Note: the PDK is modified. The flow below ran on IHP SG13G2 with a modified .lib file, in which the cells' delays, pin capacitances and power were randomly rescaled. The results are therefore not those of the original IHP SG13G2. The other PDK files (.lef, .gds, wire RC) are unchanged.

**src/rtl/fetch_decode_ctrl.sv**
```systemverilog
// fetch_decode_ctrl: PC sequencing, IF/ID pipeline register and hazard event counters.
module fetch_decode_ctrl (
  input  logic        clk,
  input  logic        rst_n,
  input  logic        PC_EN_IF,
  input  logic        reg_FD_EN,
  input  logic        reg_FD_stall,
  input  logic        reg_FD_flush,
  input  logic        Branch_ID,
  input  logic [31:0] PC_target_ID,
  input  logic [31:0] inst_IF,
  input  logic        imem_ready,
  output logic [31:0] PC_IF,
  output logic [31:0] PC_ID,
  output logic [31:0] inst_ID,
  output logic        valid_ID,
  output logic        misalign_err,
  output logic [15:0] stall_cnt,
  output logic [15:0] flush_cnt,
  output logic [15:0] wait_cnt
);
  localparam logic [31:0] NOP = 32'h0000_0013;
  logic [31:0] pc_if_q, pc_if_d, pc_id_q, pc_id_d, inst_id_q, inst_id_d;
  logic        valid_id_q, valid_id_d, misalign_q, misalign_d;
  logic [15:0] stall_cnt_q, stall_cnt_d, flush_cnt_q, flush_cnt_d, wait_cnt_q, wait_cnt_d;
  logic        hold, load;
  function automatic logic [15:0] sat_inc(input logic [15:0] c, input logic inc);
    return c + {15'd0, inc && c != 16'hFFFF};
  endfunction
  always_comb begin
    pc_if_d     = !PC_EN_IF ? pc_if_q :
                  Branch_ID ? {PC_target_ID[31:2], 2'b00} :
                  imem_ready ? pc_if_q + 32'd4 : pc_if_q;
    hold        = !reg_FD_EN || reg_FD_stall;
    load        = !hold && !reg_FD_flush && imem_ready;
    // bubbles and real loads both tag IF/ID with the current fetch address
    pc_id_d     = hold ? pc_id_q : pc_if_q;
    inst_id_d   = hold ? inst_id_q : load ? inst_IF : NOP;
    valid_id_d  = hold ? valid_id_q : load;
    misalign_d  = misalign_q || (PC_EN_IF && Branch_ID && PC_target_ID[1:0] != 2'b00);
    stall_cnt_d = sat_inc(stall_cnt_q, reg_FD_EN && reg_FD_stall);
    flush_cnt_d = sat_inc(flush_cnt_q, !hold && reg_FD_flush);
    wait_cnt_d  = sat_inc(wait_cnt_q, !hold && !reg_FD_flush && !imem_ready);
  end
  always_ff @(posedge clk or negedge rst_n) begin
    if (!rst_n) begin
      pc_if_q     <= '0;
      pc_id_q     <= '0;
      inst_id_q   <= NOP;
      valid_id_q  <= 1'b0;
      misalign_q  <= 1'b0;
      stall_cnt_q <= '0;
      flush_cnt_q <= '0;
      wait_cnt_q  <= '0;
    end else begin
      pc_if_q     <= pc_if_d;
      pc_id_q     <= pc_id_d;
      inst_id_q   <= inst_id_d;
      valid_id_q  <= valid_id_d;
      misalign_q  <= misalign_d;
      stall_cnt_q <= stall_cnt_d;
      flush_cnt_q <= flush_cnt_d;
      wait_cnt_q  <= wait_cnt_d;
    end
  end
  assign PC_IF        = pc_if_q;
  assign PC_ID        = pc_id_q;
  assign inst_ID      = inst_id_q;
  assign valid_ID     = valid_id_q;
  assign misalign_err = misalign_q;
  assign stall_cnt    = stall_cnt_q;
  assign flush_cnt    = flush_cnt_q;
  assign wait_cnt     = wait_cnt_q;
endmodule

```
**config.mk**
```make
export PLATFORM = ihp-sg13g2
export DESIGN_NAME = fetch_decode_ctrl
export DESIGN_NICKNAME = d
export VERILOG_FILES = /design/src/rtl/fetch_decode_ctrl.sv
export SDC_FILE = /design/constraint.sdc
export NUM_CORES = 1
export LEC_CHECK = 0
export ABC_AREA = 1
export BUFFER_PORTS_ARGS = -buffer_cell sg13g2_buf_2
export CAP_MARGIN = 40
export CORE_ASPECT_RATIO = 0.5
export CORE_UTILIZATION = 52
export DETAILED_ROUTE_END_ITERATION = 8
export GPL_TIMING_DRIVEN = 0
export LIB_FILES = /design/modified/sg13g2_stdcell_typ_1p20V_25C.lib
export PLACE_DENSITY = 0.9
export SYNTH_ARGS = -nofsm -noshare
export SYNTH_HDL_FRONTEND = slang
export SYNTH_SLANG_ARGS = --single-unit
export TNS_END_PERCENT = 5
```
**constraint.sdc**
```tcl
create_clock -name clk -period 2.85 [get_ports clk]
set_clock_uncertainty 0.2 [all_clocks]
set_input_delay 0.4275 -clock clk [delete_from_list [all_inputs] [get_ports clk]]
set_output_delay 0.4275 -clock clk [all_outputs]
set_load 0.05 [all_outputs]
```
**ihp-sg13g2_excerpts/config.mk**
```make
# Some lines of ihp-sg13g2/config.mk
# A value set with ?= is a default, which the design's own settings replace.
export DONT_USE_CELLS += \
sg13g2_lgcp_1 \
sg13g2_sighold \
sg13g2_slgcp_1 \
sg13g2_dfrbp_2
export IO_PLACER_V ?= Metal2
export IO_PLACER_H ?= Metal3
export CORE_MARGIN ?= 17.5
export PLACE_DENSITY ?= 0.65
export MIN_ROUTING_LAYER    ?= Metal2
export MAX_ROUTING_LAYER    ?= Metal5
```
**ihp-sg13g2_excerpts/tech.lef**
```lef
# Some lines of ihp-sg13g2/lef/sg13g2_tech.lef
LAYER Metal2
  TYPE ROUTING ;
  DIRECTION VERTICAL ;
  PITCH 0.48 ;
  WIDTH 0.20 ;
END Metal2
LAYER Metal3
  TYPE ROUTING ;
  DIRECTION HORIZONTAL ;
  PITCH 0.42 ;
  WIDTH 0.20 ;
END Metal3
LAYER Metal4
  TYPE ROUTING ;
  DIRECTION VERTICAL ;
  PITCH 0.48 ;
  WIDTH 0.20 ;
END Metal4
LAYER Metal5
  TYPE ROUTING ;
  DIRECTION HORIZONTAL ;
  PITCH 0.42 ;
  WIDTH 0.20 ;
END Metal5
# Some lines of ihp-sg13g2/lef/sg13g2_stdcell.lef
SITE CoreSite
  CLASS CORE ;
  SIZE 0.48 BY 3.78 ;
END CoreSite
```
**ihp-sg13g2_excerpts/setRC.tcl**
```tcl
# Some lines of ihp-sg13g2/setRC.tcl
# kohm/um and pF/um, for estimates until the routed wires are extracted.
set_layer_rc -layer Metal2 -resistance 2.53519E-03 -capacitance 1.69121E-04
set_layer_rc -layer Metal3 -resistance 1.54329E-03 -capacitance 1.82832E-04
set_layer_rc -layer Metal4 -resistance 6.31424E-04 -capacitance 1.66454E-04
set_layer_rc -layer Metal5 -resistance 6.84051E-04 -capacitance 8.57431E-05
set_wire_rc -signal -resistance 2.07259E-03 -capacitance 1.73072E-04
set_wire_rc -clock -resistance 2.48603E-03 -capacitance 1.44812E-04
```
**ihp-sg13g2_excerpts/modified/cells.lib**
```liberty
/* modified .lib (not the original values) */
/* Excerpt of the modified library that the flow read. It holds, for a selection of cell families,
   the type with the most total area after synthesis of the first run. Some cells of the worst setup
   path after synthesis of the first run are included. Some of that path's arcs have their delay
   table, with only the index points near the path's slews and loads. Further tables are examples,
   with their first few index points only. Everything else is left out. */
/* /design/modified/sg13g2_stdcell_typ_1p20V_25C.lib (modified) */
library (sg13g2_stdcell_typ_1p20V_25C) {
  delay_model : table_lookup;
  capacitive_load_unit (1,pf);
  leakage_power_unit : "1pW";
  time_unit : "1ns";
  voltage_unit : "1V";
  nom_voltage : 1.2;
  power_lut_template (POWER_7x7ds1) {
    variable_1 : input_transition_time;
    variable_2 : total_output_net_capacitance;
  }
  lu_table_template (TIMING_DELAY_7x7ds1) {
    variable_1 : input_net_transition;
    variable_2 : total_output_net_capacitance;
  }
  power_lut_template (passive_POWER_7x1ds1) {
    variable_1 : input_transition_time;
  }
  cell (sg13g2_a21o_1) {
    area : 12.7008;
    cell_leakage_power : 140.883;
    pin (X) {
      direction : "output";
      function : "((A1*A2)+B1)";
      timing () {
        related_pin : "A1";
        timing_sense : positive_unate;
        timing_type : combinational;
        cell_rise (TIMING_DELAY_7x7ds1) {
          index_1 ("0.0186, 0.0966");
          index_2 ("0.001, 0.0234");
          values ( \
            "0.0912686, 0.17115", \
            "0.131807, 0.211829" \
          );
        }
      }
    }
    pin (A1) {
      direction : "input";
      capacitance : 0.00339697;
    }
    pin (A2) {
      direction : "input";
      capacitance : 0.00350918;
    }
    pin (B1) {
      direction : "input";
      capacitance : 0.00328954;
    }
  }
  cell (sg13g2_and4_1) {
    area : 14.5152;
    cell_leakage_power : 194.444;
    pin (X) {
      direction : "output";
      function : "(A*B*C*D)";
      timing () {
        related_pin : "A";
        timing_sense : positive_unate;
        timing_type : combinational;
        cell_rise (TIMING_DELAY_7x7ds1) {
          index_1 ("0.0186, 0.0966, 0.174");
          index_2 ("0.001, 0.0234");
          values ( \
            "0.182053, 0.31464", \
            "0.230176, 0.363861", \
            "0.26948, 0.404632" \
          );
        }
      }
    }
    pin (A) {
      direction : "input";
      capacitance : 0.00244086;
    }
    pin (B) {
      direction : "input";
      capacitance : 0.00257066;
    }
    pin (C) {
      direction : "input";
      capacitance : 0.00256593;
    }
    pin (D) {
      direction : "input";
      capacitance : 0.00257412;
    }
  }
  cell (sg13g2_buf_1) {
    area : 7.2576;
    cell_leakage_power : 154.444;
    pin (X) {
      direction : "output";
      function : "A";
      timing () {
        related_pin : "A";
        timing_sense : positive_unate;
        timing_type : combinational;
        cell_rise (TIMING_DELAY_7x7ds1) {
          index_1 ("0.0186, 0.0966, 0.174");
          index_2 ("0.001, 0.0234, 0.039");
          values ( \
            "0.054671, 0.126847, 0.17478", \
            "0.0912717, 0.164151, 0.212163", \
            "0.114167, 0.187857, 0.235777" \
          );
        }
      }
    }
    pin (A) {
      direction : "input";
      capacitance : 0.00208232;
    }
  }
  cell (sg13g2_dfrbpq_1) {
    area : 48.9888;
    cell_leakage_power : 668.776;
    pin (Q) {
      direction : "output";
      function : "IQ";
      timing () {
        related_pin : "CLK";
        timing_sense : non_unate;
        timing_type : rising_edge;
        cell_rise (TIMING_DELAY_7x7ds1) {
          index_1 ("0.0186, 0.0966, 0.174");
          index_2 ("0.0234, 0.039, 0.0648, 0.108");
          values ( \
            "0.232634, 0.278116, 0.353579, 0.479098", \
            "0.272687, 0.318291, 0.393378, 0.51898", \
            "0.299513, 0.345105, 0.420181, 0.545744" \
          );
        }
      }
    }
    pin (CLK) {
      direction : "input";
      capacitance : 0.00271429;
      internal_power () {
        rise_power (passive_POWER_7x1ds1) {
          index_1 ("0.0186, 0.0966, 0.174");
          values ( \
            "0.0111573, 0.0107671, 0.0107938" \
          );
        }
      }
    }
    pin (D) {
      direction : "input";
      capacitance : 0.00139123;
    }
    pin (RESET_B) {
      direction : "input";
      capacitance : 0.00498493;
    }
    ff (IQ,IQN) {
      clear : "RESET_B'";
      clocked_on : "CLK";
      next_state : "D";
    }
  }
  cell (sg13g2_inv_1) {
    area : 5.4432;
    cell_leakage_power : 51.0326;
    pin (Y) {
      direction : "output";
      function : "!(A)";
      timing () {
        related_pin : "A";
        timing_sense : negative_unate;
        timing_type : combinational;
        cell_rise (TIMING_DELAY_7x7ds1) {
          index_1 ("0.0186, 0.0966");
          index_2 ("0.001, 0.0234");
          values ( \
            "0.0191252, 0.0789541", \
            "0.0370451, 0.118462" \
          );
        }
      }
    }
    pin (A) {
      direction : "input";
      capacitance : 0.0030395;
    }
  }
  cell (sg13g2_mux2_1) {
    area : 18.144;
    cell_leakage_power : 234.022;
    pin (X) {
      direction : "output";
      function : "(!S*A0)+(S*A1)";
      timing () {
        related_pin : "A0";
        timing_sense : positive_unate;
        timing_type : combinational;
        cell_rise (TIMING_DELAY_7x7ds1) {
          index_1 ("0.0186, 0.0966");
          index_2 ("0.001, 0.0234");
          values ( \
            "0.109645, 0.207655", \
            "0.158932, 0.257404" \
          );
        }
      }
    }
    pin (A0) {
      direction : "input";
      capacitance : 0.00314202;
    }
    pin (A1) {
      direction : "input";
      capacitance : 0.00325961;
    }
    pin (S) {
      direction : "input";
      capacitance : 0.00570685;
    }
  }
  cell (sg13g2_nand2_1) {
    area : 7.2576;
    cell_leakage_power : 95.8698;
    pin (Y) {
      direction : "output";
      function : "!(A*B)";
      timing () {
        related_pin : "A";
        timing_sense : negative_unate;
        timing_type : combinational;
        cell_rise (TIMING_DELAY_7x7ds1) {
          index_1 ("0.0186, 0.0966");
          index_2 ("0.001, 0.0234");
          values ( \
            "0.0199918, 0.0764371", \
            "0.0384609, 0.113971" \
          );
        }
        cell_fall (TIMING_DELAY_7x7ds1) {
          index_1 ("0.0966, 0.174, 0.3294, 0.6408");
          index_2 ("0.001, 0.0234");
          values ( \
            "0.0465795, 0.145727", \
            "0.05788, 0.177054", \
            "0.0733339, 0.226296", \
            "0.0952494, 0.298958" \
          );
        }
      }
      internal_power () {
        related_pin : "B";
        rise_power (POWER_7x7ds1) {
          index_1 ("0.0186, 0.0966, 0.174");
          index_2 ("0.001, 0.0234");
          values ( \
            "0.00130434, 0.001403", \
            "0.00120234, 0.00131197", \
            "0.00128013, 0.00127074" \
          );
        }
      }
    }
    pin (A) {
      direction : "input";
      capacitance : 0.0031168;
    }
    pin (B) {
      direction : "input";
      capacitance : 0.00321637;
    }
  }
  cell (sg13g2_nor2_1) {
    area : 7.2576;
    cell_leakage_power : 126.873;
    pin (Y) {
      direction : "output";
      function : "!(A+B)";
    }
    pin (A) {
      direction : "input";
      capacitance : 0.00273661;
    }
    pin (B) {
      direction : "input";
      capacitance : 0.00262715;
    }
  }
  cell (sg13g2_nor3_2) {
    area : 16.3296;
    pin (Y) {
      direction : "output";
      function : "!(A+B+C)";
      timing () {
        related_pin : "C";
        timing_sense : negative_unate;
        timing_type : combinational;
        cell_rise (TIMING_DELAY_7x7ds1) {
          index_1 ("0.0966, 0.174, 0.3294");
          index_2 ("0.001, 0.0468, 0.078");
          values ( \
            "0.073699, 0.299809, 0.446036", \
            "0.0888186, 0.332255, 0.478421", \
            "0.109591, 0.395176, 0.545778" \
          );
        }
      }
    }
    pin (A) {
      direction : "input";
      capacitance : 0.00518372;
    }
    pin (B) {
      direction : "input";
      capacitance : 0.00517662;
    }
    pin (C) {
      direction : "input";
      capacitance : 0.00501466;
    }
  }
  cell (sg13g2_o21ai_1) {
    area : 9.072;
    cell_leakage_power : 140.57;
    pin (Y) {
      direction : "output";
      function : "!((A1+A2)*B1)";
      timing () {
        related_pin : "A1";
        timing_sense : negative_unate;
        timing_type : combinational;
        cell_rise (TIMING_DELAY_7x7ds1) {
          index_1 ("0.0186, 0.0966");
          index_2 ("0.001, 0.0234, 0.039");
          values ( \
            "0.10561, 0.353331, 0.522955", \
            "0.15065, 0.404531, 0.574602" \
          );
        }
      }
      internal_power () {
        related_pin : "B1";
        rise_power (POWER_7x7ds1) {
          index_1 ("0.0186, 0.0966, 0.174");
          index_2 ("0.001, 0.0234, 0.039");
          values ( \
            "0.00119104, 0.00155222, 0.00154686", \
            "0.00108318, 0.00138622, 0.00141363", \
            "0.00118746, 0.00128449, 0.00138039" \
          );
        }
      }
    }
    pin (A1) {
      direction : "input";
      capacitance : 0.0032704;
    }
    pin (A2) {
      direction : "input";
      capacitance : 0.00324038;
    }
    pin (B1) {
      direction : "input";
      capacitance : 0.00311334;
    }
  }
  cell (sg13g2_tielo) {
    area : 7.2576;
    cell_leakage_power : 96.0277;
    pin (L_LO) {
      direction : "output";
      function : "0";
    }
  }
  cell (sg13g2_xnor2_1) {
    area : 14.5152;
    cell_leakage_power : 218.139;
    pin (Y) {
      direction : "output";
      function : "!(A^B)";
      timing () {
        related_pin : "A";
        timing_sense : non_unate;
        timing_type : combinational;
        cell_rise (TIMING_DELAY_7x7ds1) {
          index_1 ("0.0186, 0.0966");
          index_2 ("0.001, 0.0234");
          values ( \
            "0.0745227, 0.255389", \
            "0.112255, 0.299459" \
          );
        }
      }
    }
    pin (A) {
      direction : "input";
      capacitance : 0.00505961;
    }
    pin (B) {
      direction : "input";
      capacitance : 0.00457948;
    }
  }
}
```
Results with the modified .lib:
=== Word-level counts from Yosys, hierarchy flattened ===
Index checks and enable logic that the tools add are counted.

* Register bits after elaboration: 146
* Input bits: 72
* Word-level logic and storage cells: 37

* Add/sub/neg operators: 4
* Equal/unequal tests: 3
* Muxes and demuxes: 3
* Reductions and logical operators: 19

{| class="wikitable"
|+ Operators by type and width
! operator !! number
|-
| two-way mux 32 bit || 3
|-
| adder 16 x 1 -> 16 bit || 3
|-
| != test 16 bit, second input constant || 3
|-
| adder 32 x 3 -> 32 bit, second input constant || 1
|-
| logical AND 1 bit || 10
|-
| zero test 1 bit || 4
|-
| nonzero test 2 bit || 2
|-
| logical OR 1 bit || 2
|-
| AND reduction 2 bit || 1
|}

=== Longest topological paths before layout ===
Gate-level depths: netlist of the first run.

* Word-level depth: 7
* Mapped depth: 21
* Gate-level depth less buffers: 21

=== Worst setup path after synthesis of the first run ===
OpenSTA, ideal clock, no wires.

* Path type: register to register
* Start point: register pc_if_q[3] (netlist: PC_IF[3])
* End point: register pc_if_q[29] (netlist: PC_IF[29])
* Arrival: 2.205 ns
* Slack: 0.322 ns
* Stages on the path, launching flop included: 18
* Period minus slack after synthesis: 2.528 ns
* Path through: dfrbpq_1 > nand3_1 > nor2b_2 > nand4_1 > nor2b_2 > nand4_1 > nor2b_2 > nand4_1 > nor2b_2 > nand4_1 > nor2b_2 > nand4_1 > nor3_2 > nand2_1 > nand2_1 > nand3_1 > nand2b_2 > nand2_2

* Cells in the longest elaborated chain, start to end: 3

{| class="wikitable"
|+ RTL lines
! what !! line !! source
|-
| start, declared || 23 || <nowiki>logic [31:0] pc_if_q, pc_if_d, pc_id_q, pc_id_d, inst_id_q, inst_id_d;</nowiki>
|-
| start signal, assigned || 56 || <nowiki>pc_if_q <= pc_if_d;</nowiki>
|-
| adder 32 x 3 -> 32 bit || 33 || <nowiki>imem_ready ? pc_if_q + 32'd4 : pc_if_q;</nowiki>
|-
| two-way mux 32 bit || 33 ||
|-
| two-way mux 32 bit || 32 || <nowiki>Branch_ID ? {PC_target_ID[31:2], 2'b00} :</nowiki>
|}

No other way between the ends. The select of a mux whose other input is x is not followed.
A chain may end at the register's enable or synchronous reset.

=== Worst setup path in the final report of the first run ===
* Start point: register pc_if_q[2] (netlist: PC_IF[2])
* End point: register pc_if_q[27] (netlist: PC_IF[27])

Same word-level chain as after synthesis.

=== The excerpt's cells in the synthesized netlist of the first run ===
{| class="wikitable"
|+ Instances and area
! cell type !! number !! area of all instances (um^2)
|-
| dfrbpq_1 || 142 || 6956.4
|-
| nand2_1 || 138 || 1001.5
|-
| o21ai_1 || 110 || 997.9
|-
| inv_1 || 123 || 669.5
|-
| xnor2_1 || 36 || 522.5
|-
| nor2_1 || 40 || 290.3
|-
| a21o_1 || 15 || 190.5
|-
| buf_1 || 23 || 166.9
|-
| mux2_1 || 4 || 72.6
|-
| nor3_2 || 1 || 16.3
|-
| and4_1 || 1 || 14.5
|-
| tielo || 1 || 7.3
|-
| types not in the excerpt (17) || 94 || 997.8
|-
| all cells || 728 || 11904.1
|}

=== Worst setup path after synthesis of the first run, arc by arc ===
OpenSTA, ideal clock, no wires.

* Path type: register to register
* Launch clock arrival: 0.0000 ns

{| class="wikitable"
|+ Arcs
! cell type !! pins !! edges !! slew at the input (ns) !! load (pF) !! cell delay (ns) !! output arrival (ns)
|-
| dfrbpq_1 || CLK -> Q || rise -> rise || 0.0000 || 0.0630 || 0.3388 || 0.3388
|-
| nand3_1 || A -> Y || rise -> fall || 0.2748 || 0.0080 || 0.1407 || 0.4795
|-
| nor2b_2 || A -> Y || fall -> rise || 0.1141 || 0.0095 || 0.0874 || 0.5669
|-
| nand4_1 || A -> Y || rise -> fall || 0.0768 || 0.0116 || 0.1439 || 0.7108
|-
| nor2b_2 || A -> Y || fall -> rise || 0.1651 || 0.0108 || 0.1031 || 0.8140
|-
| nand4_1 || A -> Y || rise -> fall || 0.0900 || 0.0118 || 0.1500 || 0.9640
|-
| nor2b_2 || A -> Y || fall -> rise || 0.1663 || 0.0140 || 0.1159 || 1.0799
|-
| nand4_1 || A -> Y || rise -> fall || 0.1027 || 0.0118 || 0.1540 || 1.2339
|-
| nor2b_2 || A -> Y || fall -> rise || 0.1680 || 0.0077 || 0.0914 || 1.3253
|-
| nand4_1 || A -> Y || rise -> fall || 0.0783 || 0.0118 || 0.1461 || 1.4714
|-
| nor2b_2 || A -> Y || fall -> rise || 0.1663 || 0.0108 || 0.1034 || 1.5748
|-
| nand4_1 || A -> Y || rise -> fall || 0.0902 || 0.0157 || 0.1789 || 1.7537
|-
| nor3_2 || C -> Y || fall -> rise || 0.2003 || 0.0182 || 0.1866 || 1.9403
|-
| nand2_1 || A -> Y || rise -> fall || 0.1800 || 0.0062 || 0.0865 || 2.0268
|-
| nand2_1 || A -> Y || fall -> rise || 0.0657 || 0.0032 || 0.0377 || 2.0644
|-
| nand3_1 || A -> Y || rise -> fall || 0.0538 || 0.0060 || 0.0764 || 2.1408
|-
| nand2b_2 || B -> Y || fall -> rise || 0.0691 || 0.0061 || 0.0364 || 2.1772
|-
| nand2_2 || A -> Y || rise -> fall || 0.0293 || 0.0014 || 0.0278 || 2.2050
|}

* Arrival: 2.2050 ns
* Required time: 2.5265 ns
* Slack: 0.3216 ns

Results with the modified .lib:
==> metrics.txt, run 1 <==
via density per instance 6.129; Worst-Skew Late Latency 0.40 ns; Yosys reg bits 142; share of cells above drive strength 1 26.03%; setup TNS 0 ns; sequential fraction of the synthesis area 58.44%; Synth warnings 1; IO buf count 212; Mapped Area 11,900 um^2; Die Ht 142.0 um; CTS root buf buf_8; WL per Instance 29.62 um; status finished with violations; Clock Tree Buf Depth 3; routed wl Metal4 2.837 mm; hold crit path type primary input to flip-flop; clk sink count 142; crit path max fanout 6; most common cell after layout, fill and taps aside buf_2; HPWL after DPL 23.36 mm; initial antenna violation count 0; slowest cell on the critical path dfrbpq_1; CP required 2.93 ns; Worst path top cell family by delay simple AND/OR/NAND/NOR gates; vias in the first global route 6,130; first-pass GRT wire length 45.58 mm; RSZ-0062 raised after global routing yes; WL Metal2 17.23 mm; Metal3 Usage GRT 14.48%; DIE AREA 35,350 um^2; worst vdd ir 0.01349 V; worst-path cell chain nand3_1 > nor2b_2 > nand4_1 > nor2b_2 > nand4_1 > nor2b_2 > nand4_1 > nor2b_2 > nand4_1 > nor2b_2 > nand4_1 > nor3_2 > buf_1 > nand2_1 > nand3_1 > nand2b_1 > nand2_1; Pwr per Cell Area 412.7 nW/um^2; Avg Cell Area, Syn 16.35 um^2; fillers 931; Final GP Congestion 0.5143; final antenna-violating net count 0; Taps Inserted 0; layer with the highest usage Metal2; area of the core 21,800 um^2; Tot GR Track Use 11.40%; critical path type flip-flop to flip-flop; Top Ports 218; Final setup viols 0; hold buffers post-CTS 0; CTS Buf Count 49; Final period util 96.82%; WL Metal3 11.39 mm; starting density of the core 54.61%; area occupied by multi-input gates 4017 um^2; DRT iter0 DRCs 701; Tot Pwr 6546 uW; TritonCTS clock tree built; Metal2 GRT Util 31.81%; pin count of the biggest net entering global routing 17; endpoints failing hold 0; max incr delay on CP 0.23 ns; via count 6,521; Syn-to-layout area delta 33.23%; total global routing overflow 0; Register Area 6958 um^2; max-fanout violation count 1; Slew HR 87.94%; row cnt 27; Worst EP arrival 2.84 ns; 1st-pass router iterations 5; WP buf/inv 1; DRT Wirelength 31.52 mm; Syn Inst Count 728; minimum clock period 2.759 ns; maxcap violations 0; # DRC 0; worst-margin pin slew 0.3024 ns; synth unique cells 29; Max Fclk 362.4 MHz; crit path capture type flip-flop; Startpoint Class flip-flop; routing usage on Metal4 1.677%; Clock Pin Slew Worst Setup and Hold Paths 0.03 ns; most frequent cells in the layout buf_2 (214), dfrbpq_1 (141), nand2_1 (138); CTS H-tree lvls 5; nets 1,124; Inserted Diodes 0; failing checks max-fanout violations; count of pins over their slew limit 0; die width 249.0 um; Leak 0.7523 uW
worst reg2reg max path, stage delays in order, from the launching register on:
cell	delay (ns)
dfrbpq_1	0.23
nand3_1	0.15
nor2b_2	0.12
nand4_1	0.22
nor2b_2	0.10
nand4_1	0.19
nor2b_2	0.12
nand4_1	0.17
nor2b_2	0.10
nand4_1	0.18
nor2b_2	0.12
nand4_1	0.21
nor3_2	0.23
buf_1	0.13
nand2_1	0.04
nand3_1	0.04
nand2b_1	0.05
nand2_1	0.03
routing by layer:
metal / part of all wire, % / up-vias
Metal1: - / 3065
Metal2: 55 / 3066
Metal3: 36 / 373
Metal4: 9.0 / 17
Metal5: 0.17 / -
power breakdown:
group	switching (uW)	internal, uW
Sequential	164	3060
Combinational	788	280
Clock	732	1530
Total	1680	4860
path summary, 6_finish.rpt:
path                                        start                endpoint  slack [ns]  depth (start not counted)
setup / recovery             PC_IF[2]$_DFFE_PN0P_   PC_IF[27]$_DFFE_PN0P_        0.09                         17
hold / removal                         inst_IF[4]  inst_ID[4]$_DFFE_PN1N_        0.02                          2
setup reg to reg             PC_IF[2]$_DFFE_PN0P_   PC_IF[27]$_DFFE_PN0P_        0.09                         17
hold reg to reg            misalign_err$_DFF_PN0_  misalign_err$_DFF_PN0_        0.11                          1
max in group asynchronous                   rst_n    valid_ID$_DFFE_PN0N_        1.37                          5
min in group asynchronous                   rst_n   PC_IF[12]$_DFFE_PN0P_        0.41                          3
flip-flops by register name, indices dropped and copies added (netlist names):
register and flops:
stall_cnt 16, PC_ID 30, flush_cnt 16, PC_IF 30
misalign_err 1, wait_cnt 16, valid_ID 1, inst_ID 32
layout make-up:
cell class / count / share of cell area [%]
sequential: 142 / 43.87
multi-input combinational: 433 / 25.33
timing repair buffer: 270 / 14.78
clock buffer: 49 / 9.484
inverter: 123 / 4.221
buffer: 29 / 1.647
clock inverter: 14 / 0.4805
tie: 4 / 0.1830
what timing repair did:
action                                  4_1_cts  5_1_grt
setup buffers                                 0       12
resized for setup                             0        2
endpoints found under the setup margin        0       10
cell families after synthesis:
family	count (synthesis)	synth area share, %
multiplexers	4	0.6097
other	1	0.06097
XOR/XNOR	43	5.243
AND/OR/NAND/NOR	246	16.64
flip-flops	142	58.44
buffers and inverters	152	7.819
AO/OA/AOI/OAI	140	11.19
cell usage after synthesis (all sizes together):
library cell  instances  area [um^2]
a21o                 15        190.5
nand2b               13        123.4
buf                  29        261.3
nand4                14        152.4
and4                  1        14.52
xnor2                36        522.5
nor2b                10        108.9
nand3b                1        12.70
nor3                  7        70.76
o21ai               110        997.9
nor4                  3        32.66
a21oi                11        99.79
mux2                  4        72.58
and2                  1        9.072
a22oi                 4        43.39
tielo                 1        7.258
inv                 123        669.5
nand2               139         1012
xor2                  7        101.6
nand3                17        154.2
dfrbpq              142         6956
nor2                 40        290.3
stage by stage:
step	area, um^2	hold WS, ns	instances	worst slack (ns)	utilization [%]
after floorplan	11930	0.09781	731	0.3216	-
after global placement	13850	0.07284	943	-0.07925	63.53
after detailed placement	14180	0.09581	989	-0.2161	65.06
after CTS	15760	0.008526	1052	0.007520	72.31
after global routing	15860	0.005733	1064	-0.05844	72.75
final	15860	0.02179	1064	0.09050	72.75
(Power assumes the default switching activity.)
==> inputs of run 2 (changes only) <==
--- a/config.mk
+++ b/config.mk
@@ -9,11 +9,11 @@
 export BUFFER_PORTS_ARGS = -buffer_cell sg13g2_buf_2
 export CAP_MARGIN = 40
 export CORE_ASPECT_RATIO = 0.5
-export CORE_UTILIZATION = 52
+export CORE_UTILIZATION = 56
 export DETAILED_ROUTE_END_ITERATION = 8
 export GPL_TIMING_DRIVEN = 0
 export LIB_FILES = /design/modified/sg13g2_stdcell_typ_1p20V_25C.lib
-export PLACE_DENSITY = 0.9
+export PLACE_DENSITY = 0.95
 export SYNTH_ARGS = -nofsm -noshare
 export SYNTH_HDL_FRONTEND = slang
 export SYNTH_SLANG_ARGS = --single-unit
==> constraint.sdc (replaced) <==
create_clock -name clk -period 3.37 [get_ports clk]
set_clock_uncertainty 0.2 [all_clocks]
set_input_delay 0.5055 -clock clk [delete_from_list [all_inputs] [get_ports clk]]
set_output_delay 0.5055 -clock clk [all_outputs]
set_load 0.05 [all_outputs]
Results with the modified .lib:
==> run 2 against run 1 <==
The run still ends with max-fanout violations unresolved. Non-clock buffer count fell by 12. Fmax fell by 8.1%. Sequential cell count did not move. Hold slack improved by 0.079 ns. Register-to-register slack improved by 0.28 ns. Critical path type unchanged. Critical endpoint is now PC_IF[28]$_DFFE_PN0P_. Highest routed layer unchanged.
==> metrics.txt, run 2 (synthesis results as in run 1) <==
vias in the first global route 6,414; 1st-pass router iterations 5; max-fanout violation count 1; hold buffers post-CTS 0; WL per Instance 30.63 um; CP required 3.44 ns; Die Ht 138.1 um; crit path capture type flip-flop; CTS root buf buf_8; count of pins over their slew limit 0; worst-margin pin slew 0.2814 ns; RSZ-0062 raised after global routing no; pin count of the biggest net entering global routing 17; routing usage on Metal4 1.379%; most frequent cells in the layout buf_2 (214), dfrbpq_1 (142), nand2_1 (138); Final period util 89.11%; Post-CTS Setup Bufs 0; worst setup margin 0.3669 ns; Clock Pin Slew Worst Setup and Hold Paths 0.03 ns; Slew HR 88.78%; Tot Pwr 5543 uW; Worst EP arrival 3.07 ns; starting density of the core 58.82%; Syn-to-layout area delta 32.42%; Register Area 6956 um^2; Top Ports 218; IO buf count 212; area of the core 20,240 um^2; most common cell after layout, fill and taps aside buf_2; minimum clock period 3.003 ns; TritonCTS clock tree built; Leak 0.6235 uW; CTS H-tree lvls 5; non-filler instance count after layout 1,052; Final setup viols 0; CTS resizes 0; first-pass GRT wire length 48.56 mm; hold crit path type primary input to flip-flop; die width 241.2 um; pre-CTS WS 0.2267 ns; Taps Inserted 0; share of cells above drive strength 1 26.14%; initial antenna violation count 0; Metal2 GRT Util 35.75%; placed cell count 989; Inserted Diodes 0; HPWL after DPL 23.42 mm; endpoints failing hold 0; Pwr per Cell Area 351.6 nW/um^2; DRT Wirelength 32.22 mm; setup TNS 0 ns; clk sink count 142; # DRC 0; crit path max fanout 6; total global routing overflow 0; critical path type flip-flop to flip-flop; maxcap violations 0; failing checks max-fanout violations; row cnt 26; via count 6,621; Tot GR Track Use 12.60%; fillers 755; Final GP Congestion 0.4979; Worst-Skew Late Latency 0.39 ns; Post-DP Area 14,180 um^2; CTS Buf Count 49; final instance area 15,760 um^2; number of flip-flops in the largest register 32; DRT iter0 DRCs 703; worst vdd ir 0.005181 V; layer with the highest usage Metal2; nets 1,112; Metal3 Usage GRT 15.71%; status finished with violations; final antenna-violating net count 0; via density per instance 6.294; area occupied by multi-input gates 4010 um^2; DIE AREA 33,310 um^2; Clock Tree Buf Depth 3; Startpoint Class flip-flop; Max Fclk 333.0 MHz
-- run 2: cell types whose count changed in the layout (fill, tap and decap cells not counted), sizes merged --
cell  previous run  this run
buf            348       336
-- run 2: stage by stage --
stage | hold slack, ns | util (%)
2_1_floorplan | 0.09781 | -
3_3_place_gp | 0.07515 | 68.43
3_5_place_dp | 0.07842 | 70.08
4_1_cts | 0.07667 | 77.89
5_1_grt | 0.06744 | 77.89
6_report | 0.1007 | 77.89
-- run 2: path summary, 6_finish.rpt --
kind	start	endpoint	slack, ns	cells after the start
max	PC_IF[3]$_DFFE_PN0P_	PC_IF[28]$_DFFE_PN0P_	0.37	18
min	inst_IF[4]	inst_ID[4]$_DFFE_PN1N_	0.10	2
max reg2reg	PC_IF[3]$_DFFE_PN0P_	PC_IF[28]$_DFFE_PN0P_	0.37	18
min reg2reg	misalign_err$_DFF_PN0_	misalign_err$_DFF_PN0_	0.12	1
max in group asynchronous	rst_n	PC_IF[17]$_DFFE_PN0P_	2.00	4
min in group asynchronous	rst_n	PC_IF[29]$_DFFE_PN0P_	0.32	2
-- run 2: per-layer routing --
metal,vias up,part of all wire (%),wire (um)
Metal1,3051,-,-
Metal2,3158,55,17650
Metal3,406,35,11380
Metal4,6,9.7,3134
Metal5,-,0.15,49
-- run 2: power by group --
part	internal (uW)	switching [uW]	total (uW)
combinational	236	672	908
sequential	2580	144	2730
clock	1290	616	1910
total	4110	1430	5540
-- run 2: cell type report --
class	instances	share of cell area, %
timing repair buffer	258	14.32
clock inverter	14	0.4834
tie	4	0.1842
inverter	123	4.247
sequential	142	44.13
buffer	29	1.657
clock buffer	49	9.542
multi-input combinational	433	25.44
-- run 2: worst max-delay path, cell delays in order, from the launching register on --
cell      delay [ns]
dfrbpq_1        0.25
nand3_1         0.15
nor2b_2         0.12
nand4_1         0.21
nor2b_2         0.13
nand4_1         0.19
nor2b_2         0.15
nand4_1         0.22
nor2b_2         0.13
nand4_1         0.19
nor2b_2         0.13
nand4_1         0.23
nor3_2          0.26
nand2_1         0.08
nand2_1         0.04
nand3_1         0.07
nand2b_1        0.05
nand2_1         0.06
inv_1           0.03
